File: config.mk
export PLATFORM = ihp-sg13g2
export DESIGN_NAME = led_switch_io
export DESIGN_NICKNAME = d
export VERILOG_FILES = /design/src/rtl/led_switch_io.sv
export SDC_FILE = /design/constraint.sdc
export NUM_CORES = 1
export LEC_CHECK = 0
export BUFFER_PORTS_ARGS = -buffer_cell sg13g2_buf_4
export CAP_MARGIN = 20
export CORE_MARGIN = 30
export CORE_UTILIZATION = 50
export CTS_CLUSTER_SIZE = 8
export DETAILED_ROUTE_END_ITERATION = 10
export GPL_TIMING_DRIVEN = 1
export PLACE_DENSITY = 0.88
export SLEW_MARGIN = 30
export SYNTH_ARGS = -nofsm -noshare
export SYNTH_HDL_FRONTEND = slang
export SYNTH_SLANG_ARGS = --single-unit
File: constraint.sdc
create_clock -name clock -period 2.9 [get_ports clock]
set_input_delay 0.29 -clock clock [delete_from_list [all_inputs] [get_ports clock]]
set_output_delay 0.29 -clock clock [all_outputs]
set_load 0.02 [all_outputs]
File: src/rtl/led_switch_io.sv
`default_nettype none
// ============================================================================
// Module   : led_switch_io
// Brief    : 24-LED output register and 24-switch debounced input port,
//            read/written as 16-bit half-words behind the IO decoder.
// Revision : 1.0  initial release
// ============================================================================
module led_switch_io #(
  parameter int unsigned DEBOUNCE_CYCLES = 20'd1000000
) (
  input  logic        clock,
  input  logic        reset,
  input  logic        ioRead,
  input  logic        ioWrite,
  input  logic        LEDCtrl,
  input  logic        SwitchCtrl,
  input  logic [1:0]  addr_low,
  input  logic [15:0] write_data,
  input  logic [23:0] switch_in,
  output logic [23:0] led_out,
  output logic [15:0] io_rdata
);

  localparam int unsigned      CW      = $clog2(DEBOUNCE_CYCLES) + 1;
  localparam logic [CW-1:0]    CNT_MAX = CW'(DEBOUNCE_CYCLES - 1);

  logic [23:0]   sync1;
  logic [23:0]   sync2;
  logic [23:0]   candidate;
  logic [23:0]   sw_db;
  logic [CW-1:0] cnt;

  // Only half-word granularity is decoded; the byte-select bit has no role.
  logic unused_addr_bit0;
  assign unused_addr_bit0 = addr_low[0];

  always_ff @(posedge clock or posedge reset) begin
    if (reset) begin
      led_out <= '0;
    end else if (ioWrite && LEDCtrl) begin
      if (addr_low[1]) begin
        led_out[23:16] <= write_data[7:0];
      end else begin
        led_out[15:0]  <= write_data;
      end
    end
  end

  // Two-flop synchroniser followed by a stability counter: a new pattern must
  // sit unchanged on sync2 for DEBOUNCE_CYCLES cycles before it commits.
  always_ff @(posedge clock or posedge reset) begin
    if (reset) begin
      sync1     <= '0;
      sync2     <= '0;
      candidate <= '0;
      cnt       <= '0;
      sw_db     <= '0;
    end else begin
      sync1 <= switch_in;
      sync2 <= sync1;
      if (sync2 != candidate) begin
        candidate <= sync2;
        cnt       <= '0;
      end else if (cnt == CNT_MAX) begin
        sw_db <= candidate;
      end else begin
        cnt <= cnt + CW'(1);
      end
    end
  end

  // Switch select takes priority should both chip selects ever be asserted.
  always_comb begin
    io_rdata = 16'h0000;
    if (ioRead && SwitchCtrl) begin
      io_rdata = addr_low[1] ? {8'h00, sw_db[23:16]} : sw_db[15:0];
    end else if (ioRead && LEDCtrl) begin
      io_rdata = addr_low[1] ? {8'h00, led_out[23:16]} : led_out[15:0];
    end
  end

endmodule
`default_nettype wire
==> impl_metrics.json, run 1 <==
{
  "synth_fp_nets": 459,
  "drv_slew": 0,
  "start_kind": "register",
  "setup_violations": 0,
  "place_ws_ps": 1002,
  "worstHoldPathType": "input pin to register",
  "tightest_slew_ps": 524.4,
  "yosys-top-cells-area": "dfrbpq_1, mux2_1, xnor2_1",
  "antenna_found_initial": 0,
  "hold_ws_ps": 24.40,
  "diodes": 0,
  "viasPerCell": 5.921,
  "status": "complete, but fails checks",
  "ys_seq_elements": 141,
  "ys.flop_type": "dfrbpq_1",
  "ys_seq_area_share_pct": 68.84,
  "drtIter0Drc": 128,
  "placedCellCount": 494,
  "core-area_um2": 19740,
  "finalCritPeriodShare_pct": 66.60,
  "drtAntennaViolNets": 0,
  "die_h_um": 201.7,
  "violations": "max-fanout violations",
  "ir_drop_uv": 3057,
  "dieArea_um2": 40670,
  "hpwlAfterDp_um": 12470,
  "fin_area_um2": 12990,
  "clk_latency_ps": 360,
  "syn_area_um2": 10030,
  "timing_hold_violations_final": 0,
  "post-route-min-period_ps": 1931,
  "grt_pass1_vias": 3742,
  "cts-root-buf": "buf_8",
  "finClkSkew_ps": 14.09,
  "path_max_fanout": 8,
  "io_buffers": 86,
  "routed_wl_um": 16730,
  "finalNonFillerCells": 568,
  "p_sw_mw": 0.8498,
  "routedWlPerCell_um": 29.46,
  "seqPwrFrac_pct": 51.5,
  "p_clk_share_pct": 43.1,
  "p_sw_share_pct": 15.79,
  "p_int_mw": 4.530,
  "place_congestion": 0.5651,
  "clk_pin_slew_worst_paths_ps": 30,
  "cts_tree": "done",
  "grt_usage_pct": 5.592,
  "pwr-share-comb_pct": 5.4,
  "cp-end-kind": "register",
  "vias": 3363,
  "die_w_um": 201.7,
  "post-route-util_pct": 65.83,
  "initial_core_util_pct": 50.84,
  "drive_gt1_share_pct": 24.65,
  "dpl-instance-area_um2": 11220,
  "gr-total-overflow": 0,
  "yosys_warnings": 1,
  "crit_type": "register to register",
  "max_freq_mhz": 517.7,
  "first_pass_iters": 5,
  "ios": 88,
  "avgSynthCellArea_um2": 24.41,
  "yosysUniqueCellTypes": 26,
  "max-clock-path-buffers": 3,
  "required_ps": 3140,
  "syn_inst": 411,
  "power_density_nw_per_um2": 414.1,
  "setup_tns_ps": 0,
  "clkSinkCount": 141,
  "yosysTopAreaCell": "dfrbpq_1",
  "drc": 0,
  "nets": 605,
  "syn_to_final_growth_pct": 29.49,
  "maxCapViolations": 0,
  "cts_made_buffers": 49,
  "tap-cell-count": 0,
  "placementRows": 37,
  "cp.arrival_ps": 2170,
  "grt_max_degree": 17,
  "power_mw": 5.380,
  "grt_pass1_wl_um": 26090,
  "synthTopCellsByCount": "dfrbpq_1, mux2_1, buf_1, nor2_1, xnor2_1",
  "setup_ws_ps": 968.5,
  "cts_max_level": 5,
  "drv_fanout": 1,
  "rsz0062_at_grt": "no",
  "yosysTopAreaCellShare_pct": 68.84,
  "leakagePower_nw": 553.2,
  "max-slew-margin-rel_pct": 79.08,
  "yosysMostFrequentCell": "dfrbpq_1"
}
[routing by layer]
metal   global-route usage [%]  vias up  routed length (µm)
Metal1                       -     1811                   -
Metal2                   13.02     1511                8714
Metal3                   9.567       41                7773
Metal4                  0.1383        0                 245
Metal5                       0        -                   0
[timing repair]
item / 4_1_cts / 5_1_grt
hold buffers: 7 / 5
gates resized for setup: 0 / 0
setup buffers: 0 / 0
endpoints found under the hold margin: 7 / 5
[path summary, 6_finish.rpt]
| check | from | slack (ps) | cells past startpoint | endpoint |
|---|---|---|---|---|
| max | cnt[6] | 970 | 7 | sw_db[12] |
| min | switch_in[17] | 20 | 1 | sync1[17] |
| max reg2reg | cnt[6] | 970 | 7 | sw_db[12] |
| min reg2reg | sync1[8] | 190 | 0 | sync2[8] |
| max in group asynchronous | reset | 1860 | 6 | sw_db[22] |
| min in group asynchronous | reset | 180 | 2 | candidate[18] |
[critical path: stages, from the launching register on]
cell	delay, ps
dfrbpq_1	220
nor4_2	160
nand4_1	210
nor4_2	330
nand3_1	320
buf_1	200
buf_1	200
mux2_1	170
[placed cells by master, fill, tap and decap left out, drive strengths merged]
cell type,count
nor2,35
nand2b,1
and4,2
xnor2,30
inv,18
nor4,4
mux2,56
and2,5
nand3,11
dlygate4sd3,12
nor3,5
dfrbpq,141
nor2b,8
or3,2
nand3b,1
and3,1
o21ai,10
nand2,16
a21oi,12
nand4,11
buf,171
xor2,8
a22oi,8
[cell type report]
| class | instances | area, µm² |
|---|---|---|
| inverter | 5 | 29.03 |
| clock inverter | 13 | 70.76 |
| fill | 823 | 6744 |
| timing repair buffer | 134 | 1706 |
| multi-input combinational | 226 | 2776 |
| sequential | 141 | 6907 |
| clock buffer | 49 | 1504 |
[power groups by stage]
stage,clock [mW],sequential [mW],combinational [mW]
floorplan,0,2.81,0.107
global placement,0,2.78,0.280
detailed placement,0,2.79,0.285
CTS,2.34,2.77,0.293
global route,2.44,2.78,0.314
finish,2.32,2.77,0.292
[state kept, by name (all words and copies together), names as in the netlist]
signal     count
candidate     24
led_out       24
sw_db         24
sync1         24
sync2         24
cnt           21
[kinds of logic after synthesis]
logic type,count (synthesis),synth area share (%)
simple gates,102,9.187
flops,141,68.84
xor+xnor,38,5.497
mux,56,10.13
compound gates,30,2.854
buf+inv,44,3.490
(Power assumes the default switching activity.)
==> run 2, diff against run 1 <==
- CORE_UTILIZATION: 50 -> 55
- PLACE_DENSITY: 0.88 -> 0.92
- clock period: 2.9 -> 1.8 ns (I/O delays scaled with it)
==> impl_metrics.json, run 2 (synthesis results as in run 1) <==
{
  "status": "complete, but fails checks",
  "violations": "max-fanout violations",
  "metal2_usage_pct": 16.08,
  "diodes": 0,
  "gr-total-overflow": 0,
  "tightest_slew_ps": 539.9,
  "maxCapViolations": 0,
  "startpoint": "cnt[1]",
  "finalNonFillerCells": 598,
  "cts_made_buffers": 49,
  "syn_to_final_growth_pct": 27.74,
  "rsz0062_at_grt": "no",
  "multi_input_area_um2": 2776,
  "max_freq_mhz": 616.6,
  "layout_commonest_cell": "dfrbpq_1",
  "final-seq-area_um2": 6907,
  "setup_violations": 0,
  "cp-end-kind": "register",
  "metal4_length_um": 186,
  "dpl-instance-area_um2": 11240,
  "nets": 635,
  "r2r-start": "cnt[1]",
  "post-route-min-period_ps": 1622,
  "required_ps": 2110,
  "initial_core_util_pct": 56.43,
  "drive_gt1_share_pct": 23.41,
  "drt-metal2-wl_um": 9779,
  "worstHoldPathType": "input pin to asynchronous set/reset pin",
  "use_metal3_pct": 10.36,
  "routed_wl_um": 18100,
  "hold_ws_ps": 160.1,
  "drv_slew": 0,
  "tap-cell-count": 0,
  "vias": 3589,
  "drtIter0Drc": 165,
  "setup_tns_ps": 0,
  "crit_type": "register to register",
  "die_w_um": 195.1,
  "cts_tree": "done",
  "io_buffers": 86,
  "routedWlPerCell_um": 30.27,
  "dieArea_um2": 38050,
  "clk_latency_ps": 430,
  "finalCritPeriodShare_pct": 90.09,
  "fill_cells": 639,
  "drc": 0,
  "hpwlAfterDp_um": 12490,
  "postCtsSetupRepairBufs": 0,
  "cp.arrival_ps": 1930,
  "placementRows": 35,
  "drv_fanout": 1,
  "clkSinkCount": 141,
  "leakagePower_nw": 437.8,
  "timing_hold_violations_final": 0,
  "start_kind": "register",
  "die_h_um": 195.1,
  "max-clock-path-buffers": 3,
  "grt_usage_pct": 6.458,
  "ir_drop_uv": 3952,
  "placedCellCount": 496,
  "wl_metal3_um": 8135,
  "grt_pass1_vias": 3950,
  "first_pass_iters": 4,
  "cts_resized": 0,
  "cts-root-buf": "buf_4",
  "ios": 88,
  "use_metal4_pct": 0,
  "finClkSkew_ps": 12.41,
  "power_density_nw_per_um2": 561.8,
  "cts_max_level": 5,
  "place_congestion": 0.5682,
  "core-area_um2": 17780,
  "viasPerCell": 6.002,
  "antenna_found_initial": 0,
  "clk_pin_slew_worst_paths_ps": 50,
  "grt_max_degree": 17,
  "grt-busiest-layer": "Metal2",
  "fin_area_um2": 12820,
  "max-slew-margin-rel_pct": 78.47,
  "most-common-layout-cells": "dfrbpq_1, buf_4, mux2_1, dlygate4sd3_1, buf_1",
  "path_max_fanout": 8,
  "drtAntennaViolNets": 0,
  "grt_pass1_wl_um": 28400
}
-- run 2: cell types whose count changed in the layout (fill, tap and decap cells not counted) --
cell and change:
buf_1 +2, buf_16 -16, buf_4 +33, buf_8 -17, dlygate4sd3_1 +28
-- run 2: where the power goes --
group / internal [mW] / switching, mW
Combinational: 0.296 / 0.221
Sequential: 4.37 / 0.0821
Clock: 1.34 / 0.888
Total: 6.01 / 1.19
-- run 2: routing by layer --
layer   vias up  share of wire (%)
Metal1     1868                  -
Metal2     1673                 54
Metal3       48                 45
Metal4        0                1.0
Metal5        -                  0
-- run 2: worst paths after layout --
kind | slack [ps] | cells after the start | end
worst max-delay path | 180 | 7 | sw_db[21]
worst min-delay path | 160 | 3 | cnt[4]
worst max register to register | 180 | 7 | sw_db[21]
worst min register to register | 190 | 0 | sync2[0]
max in group asynchronous | 1280 | 4 | sync1[13]
min in group clock | 190 | 0 | sync2[0]
-- run 2: area by class of cell --
cell class | count | share of cell area (%)
timing repair buffer | 164 | 16.99
multi-input combinational | 226 | 21.66
sequential | 141 | 53.89
inverter | 5 | 0.2265
clock inverter | 13 | 0.5521
clock buffer | 49 | 6.682
-- run 2: worst max-delay path, stage by stage, from the launching register on --
cell and delay [ps]:
dfrbpq_1 250, and4_1 250, nand2_2 100, nor4_2 190, nand3_1 130, buf_1 180, buf_1 210, mux2_1 180
-- run 2: per-stage QoR --
step / setup slack, ps / util (%) / total power [mW]
4_1_cts: 238.0 / 72.08 / 7.207
3_3_place_gp: 326.1 / 63.19 / 4.936
3_5_place_dp: 295.4 / 63.19 / 4.954
5_1_grt: 63.66 / 72.08 / 7.408
2_1_floorplan: 183.0 / - / 4.705
6_report: 178.3 / 72.08 / 7.201
-- run 2: repair_timing --
| action | 4_1_cts | 5_1_grt |
|---|---|---|
| endpoints found under the hold margin | 48 | 0 |
| endpoints found under the setup margin | 0 | 0 |
| hold buffers | 40 | 0 |
==> run 3, diff against run 2 <==
- CORE_UTILIZATION: 55 -> 28
- PLACE_DENSITY: 0.92 -> 0.57
==> impl_metrics.json, run 3 (synthesis results as in run 1) <==
{
  "status": "complete, but fails checks",
  "violations": "max-fanout violations",
  "rsz0062_at_grt": "no",
  "viasPerCell": 5.712,
  "cts-root-buf": "buf_8",
  "setup_tns_ps": 0,
  "setup_violations": 0,
  "ios": 88,
  "hpwlAfterDp_um": 13850,
  "max-clock-path-buffers": 3,
  "max-slew-margin-rel_pct": 79.63,
  "crit_chain": "nor4_2, nand4_1, nor4_2, nand3_1, buf_2, buf_2, mux2_1",
  "critPathTopFamily": "simple AND/OR/NAND/NOR gates",
  "die_w_um": 249.3,
  "vias": 3433,
  "place_congestion": 0.5435,
  "power_density_nw_per_um2": 646.7,
  "multi_input_area_um2": 2776,
  "timing_hold_violations_final": 0,
  "path_max_fanout": 8,
  "finalNonFillerCells": 601,
  "hold_ws_ps": 179.1,
  "cp.depth": 7,
  "drtIter0Drc": 158,
  "routed_wl_um": 17990,
  "fill_cells": 2120,
  "crit_type": "register to register",
  "drive_gt1_share_pct": 24.29,
  "routedWlPerCell_um": 29.93,
  "cts_max_level": 5,
  "placedCellCount": 499,
  "clk_pin_slew_worst_paths_ps": 30,
  "power_mw": 8.736,
  "layout_commonest_cell": "dfrbpq_1",
  "cts_resized": 0,
  "finClkSkew_ps": 11.60,
  "placementRows": 50,
  "nets": 638,
  "gr-total-overflow": 0,
  "antenna_found_initial": 0,
  "worstHoldPathType": "register to register",
  "die_h_um": 249.3,
  "dieArea_um2": 62150,
  "first_pass_iters": 4,
  "cpMaxStageDelayCell": "dfrbpq_1",
  "leakagePower_nw": 1506,
  "tightest_slew_ps": 510.7,
  "place_ws_ps": 339.6,
  "diodes": 0,
  "grt_usage_pct": 3.994,
  "slowest_delay_ps": 220,
  "tap-cell-count": 0,
  "grt_max_degree": 17,
  "most-common-layout-cells": "dfrbpq_1, buf_4, mux2_1, dlygate4sd3_1",
  "start_kind": "register",
  "max_freq_mhz": 690.1,
  "clk_latency_ps": 370,
  "reg2reg_depth": 7,
  "core-area_um2": 35650,
  "final-seq-area_um2": 6907,
  "syn_to_final_growth_pct": 34.63,
  "post-route-min-period_ps": 1449,
  "cts_tree": "done",
  "finalCritPeriodShare_pct": 80.50,
  "grt_pass1_vias": 3864,
  "cts_made_buffers": 49,
  "initial_core_util_pct": 28.14,
  "clkSinkCount": 141,
  "drv_fanout": 1,
  "ir_drop_uv": 12840,
  "cp-end-kind": "register",
  "io_buffers": 86,
  "drv_slew": 0,
  "cp_num_buf_inv": 2,
  "holdPathStages": 0,
  "drtAntennaViolNets": 0,
  "postCtsSetupRepairBufs": 0,
  "maxCapViolations": 0,
  "grt_pass1_wl_um": 27580,
  "drc": 0,
  "setup_ws_ps": 351.0,
  "required_ps": 2050,
  "cp.arrival_ps": 1700
}
run 3: cell types whose count changed in the layout (fill, tap and decap cells not counted), sizes merged:
cell / change
buf: +3
run 3: power by group:
| part | internal (mW) | switching (mW) |
|---|---|---|
| clock | 2.65 | 1.10 |
| combinational | 0.298 | 0.219 |
| sequential | 4.38 | 0.0797 |
run 3: cell type report:
cell class | instances | share of cell area [%]
Timing Repair Buffer | 167 | 16.44
Sequential cell | 141 | 51.14
Inverter | 5 | 0.2149
Multi-Input combinational cell | 226 | 20.55
Clock buffer | 49 | 11.14
Clock inverter | 13 | 0.5238
run 3: path summary, 6_finish.rpt:
path / from / end / slack [ps]
setup / recovery: cnt[6] / sw_db[3] / 350
max in group asynchronous: reset / sync2[1] / 1120
hold / removal: sync1[0] / sync2[0] / 180
min in group asynchronous: reset / sync1[16] / 220
hold reg to reg: sync1[0] / sync2[0] / 180
setup reg to reg: cnt[6] / sw_db[3] / 350
run 3: worst reg2reg max path: stages, from the launching register on:
cell      delay (ps)
dfrbpq_1         220
nor4_2           150
nand4_1          210
nor4_2           180
nand3_1          120
buf_2            140
buf_2            150
mux2_1           150
run 3: per-stage QoR:
| stage | utilization, % | instance area, µm² |
|---|---|---|
| after floorplan | - | 10040 |
| after global placement | 31.64 | 11280 |
| after detailed placement | 31.64 | 11280 |
| after CTS | 37.89 | 13510 |
| after global routing | 37.89 | 13510 |
| final | 37.89 | 13510 |
run 3: timing repair:
| item | 4_1_cts | 5_1_grt |
|---|---|---|
| hold buffers | 40 | 0 |
| endpoints found under the setup margin | 0 | 0 |
| endpoints found under the hold margin | 47 | 0 |
run 3: routing by layer:
layer,GRT usage (%),up-vias,routed length (µm)
Metal1,-,1868,-
Metal2,9.186,1540,9005
Metal3,6.909,25,8761
Metal4,0.1046,0,218
Metal5,0,-,0
